`config.mk`:
```
export PLATFORM = ihp-sg13g2
export DESIGN_NAME = pair_match_scorer
export DESIGN_NICKNAME = d
export VERILOG_FILES = /design/src/rtl/pair_match_scorer.sv
export SDC_FILE = /design/constraint.sdc
export NUM_CORES = 1
export LEC_CHECK = 0
export BUFFER_PORTS_ARGS = -buffer_cell sg13g2_buf_2
export CORE_MARGIN = 20
export CORE_UTILIZATION = 39
export DETAILED_ROUTE_END_ITERATION = 12
export SLEW_MARGIN = 40
export SYNTH_ARGS = -nofsm -noshare
export SYNTH_HDL_FRONTEND = slang
export SYNTH_SLANG_ARGS = --single-unit
```
`constraint.sdc`:
```
create_clock -name clk -period 4 [get_ports clk]
set_input_delay 0.6 -clock clk [delete_from_list [all_inputs] [get_ports clk]]
set_output_delay 0.6 -clock clk [all_outputs]
set_load 0.05 [all_outputs]
```
`src/rtl/pair_match_scorer.sv`:
```
// Pair-equality window scorer; optional self-compare checking via PAIR_MATCH_DIAG_EN.
// Result valid 1 cycle after the last beat of a window; input stalls (in_ready=0) while the result is held.
module pair_match_scorer #(
   parameter int WINDOW = 4
) (
   input  logic        clk,
   input  logic        areset,
   input  logic        in_valid,
   output logic        in_ready,
   input  logic [24:0] eq_vec,
   output logic        out_valid,
   input  logic        out_ready,
   output logic [7:0]  score_sum,
   output logic [3:0]  full_match_cnt,
   output logic        diag_err
);

   typedef enum logic {ACCUM, HOLD} state_t;

   localparam logic [3:0] LAST_BEAT = 4'(WINDOW - 1);

   state_t     state, state_nxt;
   logic [3:0] beat_cnt;
   logic [7:0] acc_sum;
   logic [3:0] acc_full;
   logic       accept;
   logic       release_res;

   function automatic logic [4:0] popcount25(input logic [24:0] v);
      logic [4:0] n;
      n = 5'd0;
      for (int i = 0; i < 25; i++) n = n + {4'd0, v[i]};
      return n;
   endfunction

   always_ff @(posedge clk or posedge areset) begin
      if (areset) state <= ACCUM;
      else        state <= state_nxt;
   end

   always_comb begin
      state_nxt = state;
      in_ready  = 1'b0;
      out_valid = 1'b0;
      case (state)
         ACCUM: begin
            in_ready = 1'b1;
            if (in_valid && beat_cnt == LAST_BEAT) state_nxt = HOLD;
         end
         HOLD: begin
            out_valid = 1'b1;
            if (out_ready) state_nxt = ACCUM;
         end
         default: state_nxt = ACCUM;
      endcase
   end

   assign accept      = in_valid && in_ready;
   assign release_res = out_valid && out_ready;

   always_ff @(posedge clk or posedge areset) begin
      if (areset) begin
         beat_cnt <= 4'd0;
         acc_sum  <= 8'd0;
         acc_full <= 4'd0;
      end else if (release_res) begin
         beat_cnt <= 4'd0;
         acc_sum  <= 8'd0;
         acc_full <= 4'd0;
      end else if (accept) begin
         beat_cnt <= beat_cnt + 4'd1;
         acc_sum  <= acc_sum + {3'd0, popcount25(eq_vec)};
         acc_full <= acc_full + {3'd0, &eq_vec};
      end
   end

   // Accumulators are only exposed while the result is presented.
   assign score_sum      = out_valid ? acc_sum  : 8'd0;
   assign full_match_cnt = out_valid ? acc_full : 4'd0;

`ifdef PAIR_MATCH_DIAG_EN
   logic diag_q;
   // Self-compare bits (a~^a .. e~^e) must always read 1 for a well-formed vector.
   always_ff @(posedge clk or posedge areset) begin
      if (areset)
         diag_q <= 1'b0;
      else if (accept && !(&{eq_vec[24], eq_vec[18], eq_vec[12], eq_vec[6], eq_vec[0]}))
         diag_q <= 1'b1;
   end
   assign diag_err = diag_q;
`else
   assign diag_err = 1'b0;
`endif

endmodule

```
`ihp-sg13g2_excerpts/config.mk`:
```
# From ihp-sg13g2/config.mk (excerpt)
# The design's config.mk overrides what is set with ?=.
export DONT_USE_CELLS += \
sg13g2_lgcp_1 \
sg13g2_sighold \
sg13g2_slgcp_1 \
sg13g2_dfrbp_2
export IO_PLACER_V ?= Metal2
export IO_PLACER_H ?= Metal3
export CORE_MARGIN ?= 17.5
export PLACE_DENSITY ?= 0.65
export MIN_ROUTING_LAYER    ?= Metal2
export MAX_ROUTING_LAYER    ?= Metal5
```
`ihp-sg13g2_excerpts/tech.lef`:
```
# From ihp-sg13g2/lef/sg13g2_tech.lef (excerpt)
LAYER Metal2
  TYPE ROUTING ;
  DIRECTION VERTICAL ;
  PITCH 0.48 ;
  WIDTH 0.20 ;
END Metal2
LAYER Metal3
  TYPE ROUTING ;
  DIRECTION HORIZONTAL ;
  PITCH 0.42 ;
  WIDTH 0.20 ;
END Metal3
LAYER Metal4
  TYPE ROUTING ;
  DIRECTION VERTICAL ;
  PITCH 0.48 ;
  WIDTH 0.20 ;
END Metal4
LAYER Metal5
  TYPE ROUTING ;
  DIRECTION HORIZONTAL ;
  PITCH 0.42 ;
  WIDTH 0.20 ;
END Metal5
# From ihp-sg13g2/lef/sg13g2_stdcell.lef (excerpt)
SITE CoreSite
  CLASS CORE ;
  SIZE 0.48 BY 3.78 ;
END CoreSite
```
`ihp-sg13g2_excerpts/setRC.tcl`:
```
# From ihp-sg13g2/setRC.tcl (excerpt)
# kohm/um and pF/um, for estimates until the routed wires are extracted.
set_layer_rc -layer Metal2 -resistance 2.53519E-03 -capacitance 1.69121E-04
set_layer_rc -layer Metal3 -resistance 1.54329E-03 -capacitance 1.82832E-04
set_layer_rc -layer Metal4 -resistance 6.31424E-04 -capacitance 1.66454E-04
set_layer_rc -layer Metal5 -resistance 6.84051E-04 -capacitance 8.57431E-05
set_wire_rc -signal -resistance 2.07259E-03 -capacitance 1.73072E-04
set_wire_rc -clock -resistance 2.48603E-03 -capacitance 1.44812E-04
```
`ihp-sg13g2_excerpts/cells.lib`:
```
/* Excerpt of the cell library that the flow read, with its values unchanged. It holds, for a
   selection of cell families, the type with the most instances after synthesis (run 1). Some cells
   of the worst setup path after layout (run 1) are included. Delay tables are given for some arcs
   of that path. Of an arc's conditions, only those that set its delay on the path are kept.
   Everything else is left out. */
/* ihp-sg13g2/lib/sg13g2_stdcell_typ_1p20V_25C.lib */
library (sg13g2_stdcell_typ_1p20V_25C) {
  delay_model : table_lookup;
  capacitive_load_unit (1,pf);
  leakage_power_unit : "1pW";
  time_unit : "1ns";
  voltage_unit : "1V";
  nom_temperature : 25;
  nom_voltage : 1.2;
  operating_conditions (sg13g2_stdcell_typ_1p20V_25C) {
    process : 1;
    temperature : 25;
    voltage : 1.2;
  }
  lu_table_template (TIMING_DELAY_7x7ds1) {
    variable_1 : input_net_transition;
    variable_2 : total_output_net_capacitance;
  }
  cell (sg13g2_a21o_1) {
    area : 12.7008;
    pin (X) {
      direction : "output";
      function : "((A1*A2)+B1)";
      timing () {
        related_pin : "A1";
        timing_sense : positive_unate;
        timing_type : combinational;
        when : "!B1";
        cell_rise (TIMING_DELAY_7x7ds1) {
          index_1 ("0.0186, 0.0966, 0.174, 0.3294, 0.6408, 1.263, 2.5074");
          index_2 ("0.001, 0.0234, 0.039, 0.0648, 0.108, 0.18, 0.3");
          values ( \
            "0.0807687, 0.15146, 0.195473, 0.267231, 0.386899, 0.586296, 0.918436", \
            "0.116643, 0.187459, 0.231451, 0.303439, 0.423359, 0.623019, 0.954578", \
            "0.142067, 0.214006, 0.258032, 0.330026, 0.450148, 0.649615, 0.981533", \
            "0.179515, 0.252822, 0.297045, 0.368987, 0.488854, 0.688005, 1.02054", \
            "0.23237, 0.310828, 0.354629, 0.426105, 0.545922, 0.745166, 1.07728", \
            "0.304206, 0.395567, 0.439475, 0.510596, 0.629839, 0.829268, 1.1608", \
            "0.396364, 0.507762, 0.554141, 0.625639, 0.74573, 0.944857, 1.27636" \
          );
        }
      }
    }
    pin (A1) {
      direction : "input";
      capacitance : 0.00271758;
    }
    pin (A2) {
      direction : "input";
      capacitance : 0.00280734;
    }
    pin (B1) {
      direction : "input";
      capacitance : 0.00263163;
    }
  }
  cell (sg13g2_a21oi_1) {
    area : 9.072;
    cell_leakage_power : 114.477;
    pin (Y) {
      direction : "output";
      function : "!((A1*A2)+B1)";
    }
    pin (A1) {
      direction : "input";
      capacitance : 0.00301392;
    }
    pin (A2) {
      direction : "input";
      capacitance : 0.00304949;
    }
    pin (B1) {
      direction : "input";
      capacitance : 0.00287829;
    }
  }
  cell (sg13g2_nand2_1) {
    area : 7.2576;
    cell_leakage_power : 81.2456;
    pin (Y) {
      direction : "output";
      function : "!(A*B)";
    }
    pin (A) {
      direction : "input";
      capacitance : 0.00288593;
    }
    pin (B) {
      direction : "input";
      capacitance : 0.00297812;
    }
  }
  cell (sg13g2_nand4_1) {
    area : 10.8864;
    pin (Y) {
      direction : "output";
      function : "!(A*B*C*D)";
      timing () {
        related_pin : "C";
        timing_sense : negative_unate;
        timing_type : combinational;
        cell_fall (TIMING_DELAY_7x7ds1) {
          index_1 ("0.0186, 0.0966, 0.174, 0.3294, 0.6408, 1.263, 2.5074");
          index_2 ("0.001, 0.0234, 0.039, 0.0648, 0.108, 0.18, 0.3");
          values ( \
            "0.0791897, 0.257114, 0.379621, 0.581898, 0.920276, 1.48483, 2.42468", \
            "0.10484, 0.287102, 0.410026, 0.612881, 0.951772, 1.51633, 2.45636", \
            "0.122763, 0.31317, 0.436788, 0.639716, 0.978718, 1.5433, 2.48382", \
            "0.149237, 0.359991, 0.487556, 0.692292, 1.03187, 1.59691, 2.53813", \
            "0.184844, 0.43981, 0.57861, 0.793643, 1.13878, 1.70466, 2.64554", \
            "0.231357, 0.56474, 0.728882, 0.968928, 1.3381, 1.91894, 2.86522", \
            "0.305536, 0.750595, 0.96008, 1.24848, 1.67121, 2.30329, 3.28792" \
          );
        }
      }
    }
    pin (A) {
      direction : "input";
      capacitance : 0.00287103;
    }
    pin (B) {
      direction : "input";
      capacitance : 0.00301034;
    }
    pin (C) {
      direction : "input";
      capacitance : 0.00302907;
    }
    pin (D) {
      direction : "input";
      capacitance : 0.00299934;
    }
  }
  cell (sg13g2_nor2_1) {
    area : 7.2576;
    cell_leakage_power : 82.9235;
    pin (Y) {
      direction : "output";
      function : "!(A+B)";
    }
    pin (A) {
      direction : "input";
      capacitance : 0.00304068;
    }
    pin (B) {
      direction : "input";
      capacitance : 0.00291906;
    }
  }
  cell (sg13g2_nor4_1) {
    area : 10.8864;
    pin (Y) {
      direction : "output";
      function : "!(A+B+C+D)";
      timing () {
        related_pin : "C";
        timing_sense : negative_unate;
        timing_type : combinational;
        cell_rise (TIMING_DELAY_7x7ds1) {
          index_1 ("0.0186, 0.0966, 0.174, 0.3294, 0.6408, 1.263, 2.5074");
          index_2 ("0.001, 0.0234, 0.039, 0.0648, 0.108, 0.18, 0.3");
          values ( \
            "0.0976314, 0.364548, 0.54786, 0.850522, 1.35733, 2.20188, 3.60953", \
            "0.121566, 0.390387, 0.574334, 0.877756, 1.38513, 2.22972, 3.63807", \
            "0.138547, 0.414868, 0.598958, 0.902999, 1.41077, 2.25563, 3.66303", \
            "0.163263, 0.464243, 0.65016, 0.954189, 1.46602, 2.3075, 3.71508", \
            "0.196513, 0.553397, 0.750414, 1.06015, 1.56927, 2.41505, 3.82401", \
            "0.248166, 0.692321, 0.918785, 1.25439, 1.78005, 2.62844, 4.03674", \
            "0.331906, 0.897811, 1.17703, 1.5711, 2.1554, 3.04668, 4.46944" \
          );
        }
      }
    }
    pin (A) {
      direction : "input";
      capacitance : 0.00298675;
    }
    pin (B) {
      direction : "input";
      capacitance : 0.003003;
    }
    pin (C) {
      direction : "input";
      capacitance : 0.00297233;
    }
    pin (D) {
      direction : "input";
      capacitance : 0.00283259;
    }
  }
  cell (sg13g2_o21ai_1) {
    area : 9.072;
    cell_leakage_power : 126.64;
    pin (Y) {
      direction : "output";
      function : "!((A1+A2)*B1)";
    }
    pin (A1) {
      direction : "input";
      capacitance : 0.00337155;
    }
    pin (A2) {
      direction : "input";
      capacitance : 0.0033406;
    }
    pin (B1) {
      direction : "input";
      capacitance : 0.00320963;
    }
  }
  cell (sg13g2_xnor2_1) {
    area : 14.5152;
    cell_leakage_power : 194.767;
    pin (Y) {
      direction : "output";
      function : "!(A^B)";
    }
    pin (A) {
      direction : "input";
      capacitance : 0.00562179;
    }
    pin (B) {
      direction : "input";
      capacitance : 0.00508831;
    }
  }
}
```
* The excerpt's cells in the synthesized netlist (run 1)
Cells by type:
- o21ai_1 | count 40, area of all instances 362.9 um^2
- xnor2_1 | count 35, area of all instances 508.0 um^2
- nor2_1 | count 33, area of all instances 239.5 um^2
- nand2_1 | count 30, area of all instances 217.7 um^2
- a21oi_1 | count 23, area of all instances 208.7 um^2
- a21o_1 | count 12, area of all instances 152.4 um^2
- nand4_1 | count 12, area of all instances 130.6 um^2
- nor4_1 | count 4, area of all instances 43.5 um^2
- types not in the excerpt (25) | count 155, area of all instances 2238.6 um^2
- all cells | count 344, area of all instances 4101.9 um^2

* Slew, load and delay along the final worst setup path (run 1)
Extracted parasitics: loads include the wires, and delays are computed at the effective capacitance, not at the whole load.
Start of the path: path type input port to flip-flop, input arrival 0.6000 ns
Arcs:
- buf_2 | pins A to X, transitions fall to fall, input wire delay 0.0000 ns, slew at the input 0.0001 ns, fanout 3, load capacitance 0.0118 pF, arc delay 0.0669 ns, arrival at the output 0.6669 ns
- buf_1 | pins A to X, transitions fall to fall, input wire delay 0.0001 ns, slew at the input 0.0298 ns, fanout 8, load capacitance 0.0334 pF, arc delay 0.1350 ns, arrival at the output 0.8020 ns
- nor2b_1 | pins B_N to Y, transitions fall to fall, input wire delay 0.0004 ns, slew at the input 0.1089 ns, fanout 1, load capacitance 0.0055 pF, arc delay 0.1068 ns, arrival at the output 0.9092 ns
- o21ai_1 | pins A2 to Y, transitions fall to rise, input wire delay 0.0001 ns, slew at the input 0.0326 ns, fanout 2, load capacitance 0.0117 pF, arc delay 0.1396 ns, arrival at the output 1.0488 ns
- nand3_1 | pins B to Y, transitions rise to fall, input wire delay 0.0002 ns, slew at the input 0.1458 ns, fanout 4, load capacitance 0.0175 pF, arc delay 0.2028 ns, arrival at the output 1.2517 ns
- a22oi_1 | pins A2 to Y, transitions fall to rise, input wire delay 0.0002 ns, slew at the input 0.1925 ns, fanout 2, load capacitance 0.0074 pF, arc delay 0.1554 ns, arrival at the output 1.4074 ns
- buf_1 | pins A to X, transitions rise to rise, input wire delay 0.0001 ns, slew at the input 0.1051 ns, fanout 8, load capacitance 0.0328 pF, arc delay 0.1776 ns, arrival at the output 1.5851 ns
- or2_2 | pins A to X, transitions rise to rise, input wire delay 0.0003 ns, slew at the input 0.1393 ns, fanout 4, load capacitance 0.0193 pF, arc delay 0.1532 ns, arrival at the output 1.7385 ns
- xnor2_1 | pins A to Y, transitions rise to rise, input wire delay 0.0002 ns, slew at the input 0.0541 ns, fanout 2, load capacitance 0.0117 pF, arc delay 0.1312 ns, arrival at the output 1.8699 ns
- xnor2_1 | pins A to Y, transitions rise to fall, input wire delay 0.0001 ns, slew at the input 0.1296 ns, fanout 2, load capacitance 0.0085 pF, arc delay 0.1217 ns, arrival at the output 1.9917 ns
- buf_1 | pins A to X, transitions fall to fall, input wire delay 0.0001 ns, slew at the input 0.0757 ns, fanout 8, load capacitance 0.0334 pF, arc delay 0.1551 ns, arrival at the output 2.1469 ns
- nor4_1 | pins C to Y, transitions fall to rise, input wire delay 0.0002 ns, slew at the input 0.1089 ns, fanout 1, load capacitance 0.0038 pF, arc delay 0.1586 ns, arrival at the output 2.3057 ns
- and2_2 | pins B to X, transitions rise to rise, input wire delay 0.0000 ns, slew at the input 0.1310 ns, fanout 4, load capacitance 0.0163 pF, arc delay 0.1574 ns, arrival at the output 2.4632 ns
- a21o_1 | pins A1 to X, transitions rise to rise, input wire delay 0.0001 ns, slew at the input 0.0537 ns, fanout 1, load capacitance 0.0039 pF, arc delay 0.1062 ns, arrival at the output 2.5694 ns
- o21ai_1 | pins B1 to Y, transitions rise to fall, input wire delay 0.0000 ns, slew at the input 0.0330 ns, fanout 4, load capacitance 0.0175 pF, arc delay 0.1069 ns, arrival at the output 2.6763 ns
- o21ai_1 | pins A2 to Y, transitions fall to rise, input wire delay 0.0001 ns, slew at the input 0.1198 ns, fanout 4, load capacitance 0.0172 pF, arc delay 0.2153 ns, arrival at the output 2.8917 ns
- nand4_1 | pins C to Y, transitions rise to fall, input wire delay 0.0002 ns, slew at the input 0.2036 ns, fanout 1, load capacitance 0.0054 pF, arc delay 0.1658 ns, arrival at the output 3.0578 ns
- mux2_1 | pins S to X, transitions fall to rise, input wire delay 0.0000 ns, slew at the input 0.1112 ns, fanout 1, load capacitance 0.0022 pF, arc delay 0.1565 ns, arrival at the output 3.2143 ns
At the end point: data arrival time 3.2143 ns, data required time 4.0721 ns, path slack 0.8578 ns

==> reports/summary.json, run 1 <==
{
  "chipHeight_um": 142.6,
  "tightestPinTransition_ps": 372.2,
  "finalWeightedCongestion": 0.4893,
  "route.antenna.remaining_nets": 0,
  "synth_top_flop_cell": "sg13g2_dfrbpq_1",
  "finClkSkew_ps": 6.263,
  "p_per_area_nw_per_um2": 254.8,
  "finalMaxSlewViolations": 0,
  "fmax_mhz": 318.2,
  "wl_per_cell_um": 20.79,
  "synth_cells": 344,
  "wl_mm": 8.169,
  "worst_path_required_ps": 4070,
  "tritoncts_num_sinks": 17,
  "final_cell_count_without_fillers": 393,
  "dominant_cell_by_count_in_the_synthesized_netlist": "sg13g2_o21ai_1",
  "number_of_antenna_violations_at_the_first_check_in_global_routing": 0,
  "final-setup-viol-count": 0,
  "final_area_um2": 4549,
  "number_of_nets_at_the_end_of_the_flow": 421,
  "grtUsageTotal_pct": 5.663,
  "vias": 2431,
  "cp.arrival_ps": 3210,
  "cpPeakStageDelay_ps": 220,
  "post_synth_most_frequent_cells": "40 x sg13g2_o21ai_1, 35 x sg13g2_xnor2_1, 33 x sg13g2_nor2_1",
  "fill_cells": 679,
  "layout_min_cycle_time_ps": 3142,
  "detailedRoute.firstPassIterationCount": 4,
  "dpl.cell_count": 385,
  "fin_crit_sh_pct": 78.56,
  "ys_types": 33,
  "ys_seq_area_share_pct": 20.30,
  "cts_post_setup_buffers_inserted": 0,
  "ys.warnings.count": 1,
  "cts_tree": "built",
  "die-area_um2": 20320,
  "timing.final.hold_violations": 0,
  "syn_area_per_cell_um2": 11.93,
  "ctsHtreeMaxLevel": 2,
  "result_of_the_run": "completed",
  "hold_path.class": "register to register",
  "internal_power_uw": 667.1,
  "metal3_wirelength_mm": 3.482,
  "first_pass_grt_wire_length_mm": 13.74,
  "drc_errors": 0,
  "post_cts_resized": 0,
  "critical_path.startpoint_type": "input pin",
  "syn_nets": 373,
  "top_level_ports": 44,
  "maximum_fanout_along_the_worst_path": 8,
  "metal4_wirelength_um": 54,
  "max_buffers_root_to_sink": 2,
  "via_count_of_the_first_global_routing_pass": 2442,
  "grt_setup_unrepaired": "no",
  "synth_largest_type_area_fraction_pct": 20.30,
  "static-leakage-power_uw": 0.3539,
  "synth_seq_cells": 17,
  "rows": 26,
  "routed_via_density": 6.186,
  "grt_start_max_net_pins": 9,
  "final_layout_size_suffix_gt1_share_pct": 13.23,
  "worst_hold_slack_ps": 298.9,
  "worst_slew_margin_rel_pct": 85.15,
  "highest-signal-layer": "Metal4",
  "gr-total-overflow": 0,
  "setup.worst_path.class": "input pin to register",
  "area_growth_pct": 10.88,
  "worst_setup_path_end_kind": "register",
  "clk_transition_reported_paths_ps": 40,
  "power.share.sequential_pct": 30.6,
  "tritoncts.num_buffers": 5,
  "power.share.combinational_pct": 61.7,
  "cap_viol_max_count": 0,
  "metal2Wirelength_mm": 4.633,
  "drtIter0Drc": 184,
  "p_clk_share_pct": 7.7,
  "synthesis.area_um2": 4102,
  "placedInstanceArea_um2": 4460,
  "p_switching_uw": 491.7,
  "cts-hold-fix-buffers": 0,
  "start_util_pct": 40.83,
  "clkLatencyLatePin_ps": 190,
  "cts_root_buf": "sg13g2_buf_4",
  "fp.dieW_um": 142.6,
  "tap-cell-count": 0,
  "placeableCoreArea_um2": 10050,
  "buffers_added_on_ports": 42,
  "post-synth-top-area-cell": "sg13g2_dfrbpq_1",
  "register_area_um2": 832.8,
  "crit_chain": "buf_2, buf_1, nor2b_1, o21ai_1, nand3_1, a22oi_1, buf_1, or2_2, xnor2_1, xnor2_1, buf_1, nor4_1, and2_2, a21o_1, o21ai_1, o21ai_1, nand4_1, mux2_1",
  "critical_path.slowest_cell": "sg13g2_o21ai_1",
  "multi_input_comb_area_um2": 3074,
  "finalPower_uw": 1159,
  "dp_hpwl_mm": 6.824,
  "summed_negative_setup_slack_over_all_endpoints_ps": 0,
  "vdd_ir_drop_max_uv": 2158,
  "max_fanout_violation_count": 0,
  "largest_cells_by_area_after_synthesis": "sg13g2_dfrbpq_1 20%, sg13g2_xnor2_1 12%, sg13g2_o21ai_1 8.8%",
  "antenna_fix_cells": 0,
  "power_switching_share_pct": 42.42
}
## cell families (layout without fill, tap and decap cells)
| group | count (synthesis) | after routing | share of synthesized area, % |
|---|---|---|---|
| multiplexers | 2 | 2 | 0.8847 |
| buffers and inverters | 27 | 76 | 4.600 |
| flip-flops | 17 | 17 | 20.30 |
| XOR/XNOR | 44 | 44 | 15.57 |
| other | 1 | 1 | 0.1769 |
| AND/OR/NAND/NOR | 161 | 161 | 35.78 |
| AO/OA/AOI/OAI | 92 | 92 | 22.68 |
## metrics by stage
| step | util, % | setup slack, ps |
|---|---|---|
| detailed placement | 44.38 | 708.0 |
| global route | 45.27 | 575.8 |
| global placement | 44.38 | 835.9 |
| floorplan | - | 1151 |
| finish | 45.27 | 857.8 |
| CTS | 45.27 | 894.0 |
## cells in the final DEF (no fill, tap or decap), types with 4 or more instances in the layout
cell type and count:
sg13g2_nand3_1 12, sg13g2_or3_1 4, sg13g2_a21oi_1 23, sg13g2_and4_1 6
sg13g2_buf_4 5, sg13g2_nand4_1 12, sg13g2_nor2_1 33, sg13g2_or2_1 8
sg13g2_xor2_1 9, sg13g2_buf_2 42, sg13g2_nor2b_1 6, sg13g2_a22oi_1 11
sg13g2_inv_1 16, sg13g2_a221oi_1 5, sg13g2_nor3_1 13, sg13g2_dfrbpq_1 17
sg13g2_a21o_1 12, sg13g2_o21ai_1 40, sg13g2_nor4_1 4, sg13g2_or4_1 5
sg13g2_buf_1 13, sg13g2_nand2_1 30, sg13g2_and2_1 19, sg13g2_xnor2_1 35
## critical path: cells and delay by family
family,cells,cell delay (ps)
buf+inv,4,540
mux,1,160
simple gates,6,950
compound gates,5,740
xor+xnor,2,250
## per-layer routing
layer,global-route usage [%],up-vias
Metal3,8.781,14
Metal1,-,1324
Metal4,0,0
Metal2,14.58,1093
Metal5,0,-
## power groups by stage
stage,registers (uW),clock network [uW],logic (uW)
5_1_grt,361,99.4,798
4_1_cts,355,92.8,717
3_3_place_gp,357,0,699
6_report,355,89.5,715
3_5_place_dp,358,0,712
2_1_floorplan,353,0,582
## cell type report
| cell class | instances | area share [%] |
|---|---|---|
| clock buffer | 5 | 1.596 |
| clock inverter | 3 | 0.3590 |
| inverter | 13 | 1.556 |
| timing repair buffer | 55 | 10.45 |
| sequential | 17 | 18.31 |
| tie | 1 | 0.1596 |
| multi-input combinational | 299 | 67.57 |
## flip-flops by register name, summed over array words and instances, names as in the netlist
name,flops
beat_cnt,4
state,1
acc_full,4
acc_sum,8
## final timing paths
| kind | from | end | slack, ps | cells past startpoint |
|---|---|---|---|---|
| max | eq_vec[7] | acc_sum[7] | 860 | 18 |
| min | beat_cnt[3] | beat_cnt[3] | 300 | 1 |
| max reg2reg | acc_sum[1] | acc_sum[7] | 1650 | 14 |
| min reg2reg | beat_cnt[3] | beat_cnt[3] | 300 | 1 |
| max in group asynchronous | areset | acc_sum[1] | 2790 | 4 |
| min in group asynchronous | areset | state | 750 | 2 |
Power figures use the tool's default switching activity.
==> run 2: changes to the inputs <==
--- a/config.mk
+++ b/config.mk
@@ -5,6 +5,7 @@
 export SDC_FILE = /design/constraint.sdc
 export NUM_CORES = 1
 export LEC_CHECK = 0
+export ABC_AREA = 1
 export BUFFER_PORTS_ARGS = -buffer_cell sg13g2_buf_2
 export CORE_MARGIN = 20
 export CORE_UTILIZATION = 39
==> constraint.sdc (replaced) <==
create_clock -name clk -period 3.2 [get_ports clk]
set_input_delay 0.48 -clock clk [delete_from_list [all_inputs] [get_ports clk]]
set_output_delay 0.48 -clock clk [all_outputs]
set_load 0.05 [all_outputs]
==> run 2 against run 1 <==
Register-to-register slack worse by 800 ps. First-iteration DRC count is 33% lower. Die area fell by 12%. Combinational power grew 51%.
==> reports/summary.json, run 2 <==
{
  "dp_hpwl_mm": 5.547,
  "antenna_fix_cells": 0,
  "synth_largest_type_area_fraction_pct": 24.21,
  "final_common_cell": "sg13g2_inv_1",
  "area_growth_pct": 15.98,
  "drc_errors": 0,
  "static-leakage-power_uw": 0.2921,
  "syn_area_per_cell_um2": 10.92,
  "critical_path.startpoint_type": "input pin",
  "clkLatencyLatePin_ps": 180,
  "worst_slew_margin_rel_pct": 87.05,
  "largest_registers": "acc_sum: 8 flops, acc_full: 4 flops, beat_cnt: 4 flops",
  "number_of_nets_at_the_end_of_the_flow": 402,
  "setup.worst_path.class": "input pin to register",
  "layout_min_cycle_time_ps": 2909,
  "largest_cells_by_area_after_synthesis": "sg13g2_dfrbpq_1 24%, sg13g2_nand2_1 12%, sg13g2_xnor2_1 10%",
  "rows": 24,
  "p_per_area_nw_per_um2": 416.0,
  "cp_top_family": "simple AND/OR/NAND/NOR gates",
  "first_pass_grt_wire_length_mm": 10.62,
  "result_of_the_run": "completed",
  "cpPeakStageDelay_ps": 180,
  "ys_seq_area_share_pct": 24.21,
  "maximum_fanout_along_the_worst_path": 5,
  "tritoncts_num_sinks": 17,
  "grt_start_max_net_pins": 9,
  "largest_register_ff_count": 8,
  "chipHeight_um": 133.9,
  "vias": 1912,
  "tightestPinTransition_ps": 324.6,
  "drtIter0Drc": 123,
  "max_fanout_violation_count": 0,
  "start_util_pct": 40.51,
  "post_cts_resized": 0,
  "finalPower_uw": 1660,
  "dominant_cell_by_count_in_the_synthesized_netlist": "sg13g2_nand2_1",
  "register_area_um2": 832.8,
  "timing.final.hold_violations": 0,
  "vdd_ir_drop_max_uv": 4069,
  "synth_cells": 315,
  "dpl.cell_count": 360,
  "final_cell_count_without_fillers": 374,
  "tap-cell-count": 0,
  "gr-total-overflow": 0,
  "synth_seq_cells": 17,
  "summed_negative_setup_slack_over_all_endpoints_ps": 0,
  "finalMaxSlewViolations": 0,
  "max_flop_register": "acc_sum",
  "wl_per_cell_um": 17.32,
  "critical_path.slowest_cell": "sg13g2_o21ai_1",
  "cts_tree": "built",
  "cts_root_buf": "sg13g2_buf_4",
  "final_area_um2": 3990,
  "finalCoreUtilization_pct": 46.99,
  "buffers_added_on_ports": 42,
  "fmax_mhz": 343.8,
  "post_synth_most_frequent_cells": "59 x sg13g2_nand2_1, 58 x sg13g2_inv_1, 30 x sg13g2_nand3_1",
  "via_count_of_the_first_global_routing_pass": 1914,
  "cpMostUsedCell": "sg13g2_nand2_2",
  "critPathBufInv": 2,
  "finClkSkew_ps": 3.959,
  "synth_top_flop_cell": "sg13g2_dfrbpq_1",
  "placedInstanceArea_um2": 3843,
  "cp.arrival_ps": 2980,
  "fp.dieW_um": 133.9,
  "final_layout_size_suffix_gt1_share_pct": 20.86,
  "cap_viol_max_count": 0,
  "ys.warnings.count": 1,
  "top_level_ports": 44,
  "worst_path_required_ps": 3270,
  "syn_nets": 344,
  "worst_setup_path_end_kind": "register",
  "tritoncts.num_buffers": 5,
  "multi_input_comb_area_um2": 2248,
  "clk_transition_reported_paths_ps": 40,
  "final-setup-viol-count": 0,
  "routed_via_density": 5.112,
  "synthesis.area_um2": 3440,
  "detailedRoute.firstPassIterationCount": 4,
  "post-synth-top-area-cell": "sg13g2_dfrbpq_1",
  "wl_mm": 6.478,
  "max_buffers_root_to_sink": 2,
  "ctsHtreeMaxLevel": 2,
  "placeableCoreArea_um2": 8491,
  "number_of_antenna_violations_at_the_first_check_in_global_routing": 0,
  "fill_cells": 569,
  "fin_crit_sh_pct": 90.90,
  "die-area_um2": 17930,
  "mostFrequentLayoutCells": "61 x sg13g2_inv_1, 59 x sg13g2_nand2_1, 42 x sg13g2_buf_2",
  "hold_path.class": "register to register",
  "ys_types": 24,
  "route.antenna.remaining_nets": 0,
  "grtUsageTotal_pct": 5.204,
  "finalWeightedCongestion": 0.5074
}
run 2: cell count changes after synthesis, moves of 12 or more:
cell	previous run	this run
sg13g2_a21o_1	12	0
sg13g2_o21ai_1	40	16
sg13g2_inv_1	13	58
sg13g2_and2_1	19	2
sg13g2_nand2_2	0	18
sg13g2_nand3_1	12	30
sg13g2_nand2_1	30	59
sg13g2_nor2_1	33	14
run 2: area by class of cell:
type,instances,area share [%]
Multi-Input combinational cell,234,56.34
Sequential cell,17,20.87
Timing Repair Buffer,53,11.91
Inverter,61,8.458
Clock buffer,5,1.819
Clock inverter,3,0.4093
Tie cell,1,0.1819
run 2: layer usage:
metal | routed length [um] | vias to the layer above | global-route usage, % | share of wire [%]
Metal5 | 0 | - | 0 | 0
Metal4 | 89 | 0 | 0 | 1.4
Metal2 | 3712 | 781 | 13.73 | 57
Metal1 | - | 1115 | - | -
Metal3 | 2675 | 16 | 7.849 | 41
run 2: logic make-up (layout without fill, tap and decap cells):
family          after synthesis  after routing  share of synthesized area [%]
flops                        17             17                          24.21
compound gates               44             44                          11.60
buf+inv                      63            122                          10.23
xor+xnor                     32             32                          13.50
simple gates                158            158                          40.24
other cells                   1              1                         0.2110
run 2: path summary, 6_finish.rpt:
kind,end,depth (start not counted),slack (ps),startpoint
setup / recovery,acc_sum[7],32,290,eq_vec[1]
hold / removal,beat_cnt[3],1,300,beat_cnt[3]
setup reg to reg,acc_sum[7],30,850,acc_sum[1]
hold reg to reg,beat_cnt[3],1,300,beat_cnt[3]
max in group asynchronous,acc_sum[3],3,2320,areset
min in group asynchronous,acc_full[3],2,600,areset
run 2: power by group:
| group | switching (uW) | internal [uW] |
|---|---|---|
| logic | 655 | 421 |
| clock network | 49.1 | 60.1 |
| registers | 46.1 | 429 |
| total | 750 | 910 |
run 2: stage by stage:
| step | setup WS, ps | hold slack [ps] |
|---|---|---|
| 3_5_place_dp | 130.3 | 284.9 |
| 2_1_floorplan | 544.7 | 262.2 |
| 4_1_cts | 313.7 | 295.9 |
| 6_report | 291.2 | 297.9 |
| 5_1_grt | -16.21 | 319.0 |
| 3_3_place_gp | 210.8 | 285.7 |
run 2: worst register-to-register path, delay by kind of cell, from the launching register on:
| kind | cells | stage delay, ps |
|---|---|---|
| simple gates | 21 | 1170 |
| xor+xnor | 4 | 470 |
| compound gates | 2 | 240 |
| flops | 1 | 210 |
| buf+inv | 3 | 140 |
run 2: repair_timing:
action | 4_1_cts | 5_1_grt
setup buffers | 0 | 6
hold buffers | 0 | 0
setup endpoints to repair | 0 | 1
==> run 3: changes to the inputs <==
--- a/config.mk
+++ b/config.mk
@@ -10,6 +10,7 @@
 export CORE_MARGIN = 20
 export CORE_UTILIZATION = 39
 export DETAILED_ROUTE_END_ITERATION = 12
+export PLACE_DENSITY = 0.63
 export SLEW_MARGIN = 40
 export SYNTH_ARGS = -nofsm -noshare
 export SYNTH_HDL_FRONTEND = slang
==> run 3 against run 2 <==
Core utilization down 0.34 points. Sequential share of layout area up 0.15 points. Total power down 0.59%. Critical endpoint unchanged.
==> reports/summary.json, run 3 (same netlist as run 2, synthesis figures left out) <==
{
  "tritoncts_num_sinks": 17,
  "cp.arrival_ps": 2950,
  "layout_min_cycle_time_ps": 2881,
  "post_cts_resized": 0,
  "detailedRoute.firstPassIterationCount": 4,
  "setup.worst_path.class": "input pin to register",
  "vias": 1948,
  "clkLatencyLatePin_ps": 190,
  "hold_path.class": "register to register",
  "critical_path.startpoint_type": "input pin",
  "first_pass_grt_wire_length_mm": 10.61,
  "tightestPinTransition_ps": 341.1,
  "timing.final.hold_violations": 0,
  "cts_tree": "built",
  "cap_viol_max_count": 0,
  "cpPeakStageDelay_ps": 160,
  "final_layout_size_suffix_gt1_share_pct": 20.43,
  "cts-hold-fix-buffers": 0,
  "cpMostUsedCell": "sg13g2_nand2_2",
  "dpl.cell_count": 360,
  "final_common_cell": "sg13g2_inv_1",
  "placeableCoreArea_um2": 8491,
  "worst_path_required_ps": 3270,
  "fill_cells": 561,
  "wl_mm": 6.493,
  "drc_errors": 0,
  "top_level_ports": 44,
  "largest_registers": "acc_sum: 8 flops, acc_full: 4 flops, beat_cnt: 4 flops",
  "drtIter0Drc": 89,
  "worst_setup_path_end_kind": "register",
  "worst_case_register_to_register_setup_slack_ps": 870,
  "grt_start_max_net_pins": 9,
  "max_buffers_root_to_sink": 2,
  "clk_transition_reported_paths_ps": 40,
  "number_of_nets_at_the_end_of_the_flow": 400,
  "max_flop_register": "acc_sum",
  "p_per_area_nw_per_um2": 416.6,
  "cts_root_buf": "sg13g2_buf_4",
  "final-setup-viol-count": 0,
  "critical_path.slowest_cell": "sg13g2_nand3_1",
  "ctsHtreeMaxLevel": 2,
  "static-leakage-power_uw": 0.2946,
  "grt_setup_unrepaired": "no",
  "worst_slew_margin_rel_pct": 86.40,
  "finClkSkew_ps": 3.898,
  "grtUsageTotal_pct": 5.215,
  "route.antenna.remaining_nets": 0,
  "tritoncts.num_buffers": 5,
  "start_util_pct": 40.51,
  "finalWeightedCongestion": 0.4935,
  "max_fanout_violation_count": 0,
  "area_growth_pct": 15.14,
  "antenna_fix_cells": 0,
  "tap-cell-count": 0,
  "number_of_antenna_violations_at_the_first_check_in_global_routing": 0,
  "final_cell_count_without_fillers": 372,
  "wl_per_cell_um": 17.45,
  "rows": 24,
  "gr-total-overflow": 0,
  "vdd_ir_drop_max_uv": 5136,
  "fin_crit_sh_pct": 90.03,
  "maximum_fanout_along_the_worst_path": 4,
  "via_count_of_the_first_global_routing_pass": 1889,
  "fp.dieW_um": 133.9,
  "cp_top_family": "simple AND/OR/NAND/NOR gates",
  "mostFrequentLayoutCells": "61 x sg13g2_inv_1, 59 x sg13g2_nand2_1, 42 x sg13g2_buf_2",
  "dp_hpwl_mm": 5.586,
  "routed_via_density": 5.237,
  "finalMaxSlewViolations": 0,
  "chipHeight_um": 133.9,
  "buffers_added_on_ports": 42,
  "largest_register_ff_count": 8,
  "critPathBufInv": 5,
  "cts_post_setup_buffers_inserted": 0,
  "die-area_um2": 17930,
  "result_of_the_run": "completed",
  "summed_negative_setup_slack_over_all_endpoints_ps": 0,
  "fmax_mhz": 347.1
}
-- run 3: cell count changes in the layout (fill, tap and decap cells not counted) --
cell / delta
sg13g2_buf_4: -2
-- run 3: layer usage --
| metal | share of wire [%] | global-route usage (%) | up-vias | wire [um] |
|---|---|---|---|---|
| Metal5 | 0 | 0 | - | 0 |
| Metal4 | 0.062 | 0 | 0 | 4 |
| Metal3 | 42 | 8.009 | 4 | 2728 |
| Metal2 | 58 | 13.57 | 830 | 3759 |
| Metal1 | - | - | 1114 | - |
-- run 3: worst reg2reg max path: cells and delay by family, from the launching register on --
| kind | cells | stage delay (ps) |
|---|---|---|
| simple gates | 21 | 1180 |
| xor+xnor | 4 | 470 |
| compound gates | 2 | 240 |
| flops | 1 | 190 |
| buf+inv | 3 | 140 |
-- run 3: where the power goes --
group	internal [uW]	switching [uW]
clock network	60.1	51.9
logic	416	648
registers	429	44.7
-- run 3: through the flow --
stage,cell area [um^2],total power [uW],worst slack [ps],utilization (%),hold slack (ps)
finish,3961,1650,319.1,46.65,289.6
global route,3961,1789,3.534,46.65,307.7
CTS,3932,1654,343.5,46.30,293.6
detailed placement,3843,1534,154.7,45.26,282.3
global placement,3843,1528,232.2,45.26,284.6
floorplan,3440,1351,544.7,-,262.2
-- run 3: path summary, 6_finish.rpt --
path | cells after the start | endpoint | startpoint
setup reg to reg | 30 | acc_sum[7] | acc_sum[1]
max in group asynchronous | 3 | acc_sum[1] | areset
setup / recovery | 37 | acc_sum[7] | eq_vec[1]
hold reg to reg | 1 | beat_cnt[3] | beat_cnt[3]
min in group asynchronous | 2 | acc_full[3] | areset
hold / removal | 1 | beat_cnt[3] | beat_cnt[3]
-- run 3: area by class of cell --
| cell class | instances | area (um^2) | area share (%) |
|---|---|---|---|
| multi-input cells | 234 | 2248 | 56.76 |
| flip-flops and latches | 17 | 832.8 | 21.03 |
| repair buffers | 51 | 446.3 | 11.27 |
| inverters | 61 | 337.5 | 8.520 |
| clock buffers | 5 | 72.58 | 1.832 |
| clock inverters | 3 | 16.33 | 0.4123 |
| tie cells | 1 | 7.258 | 0.1832 |
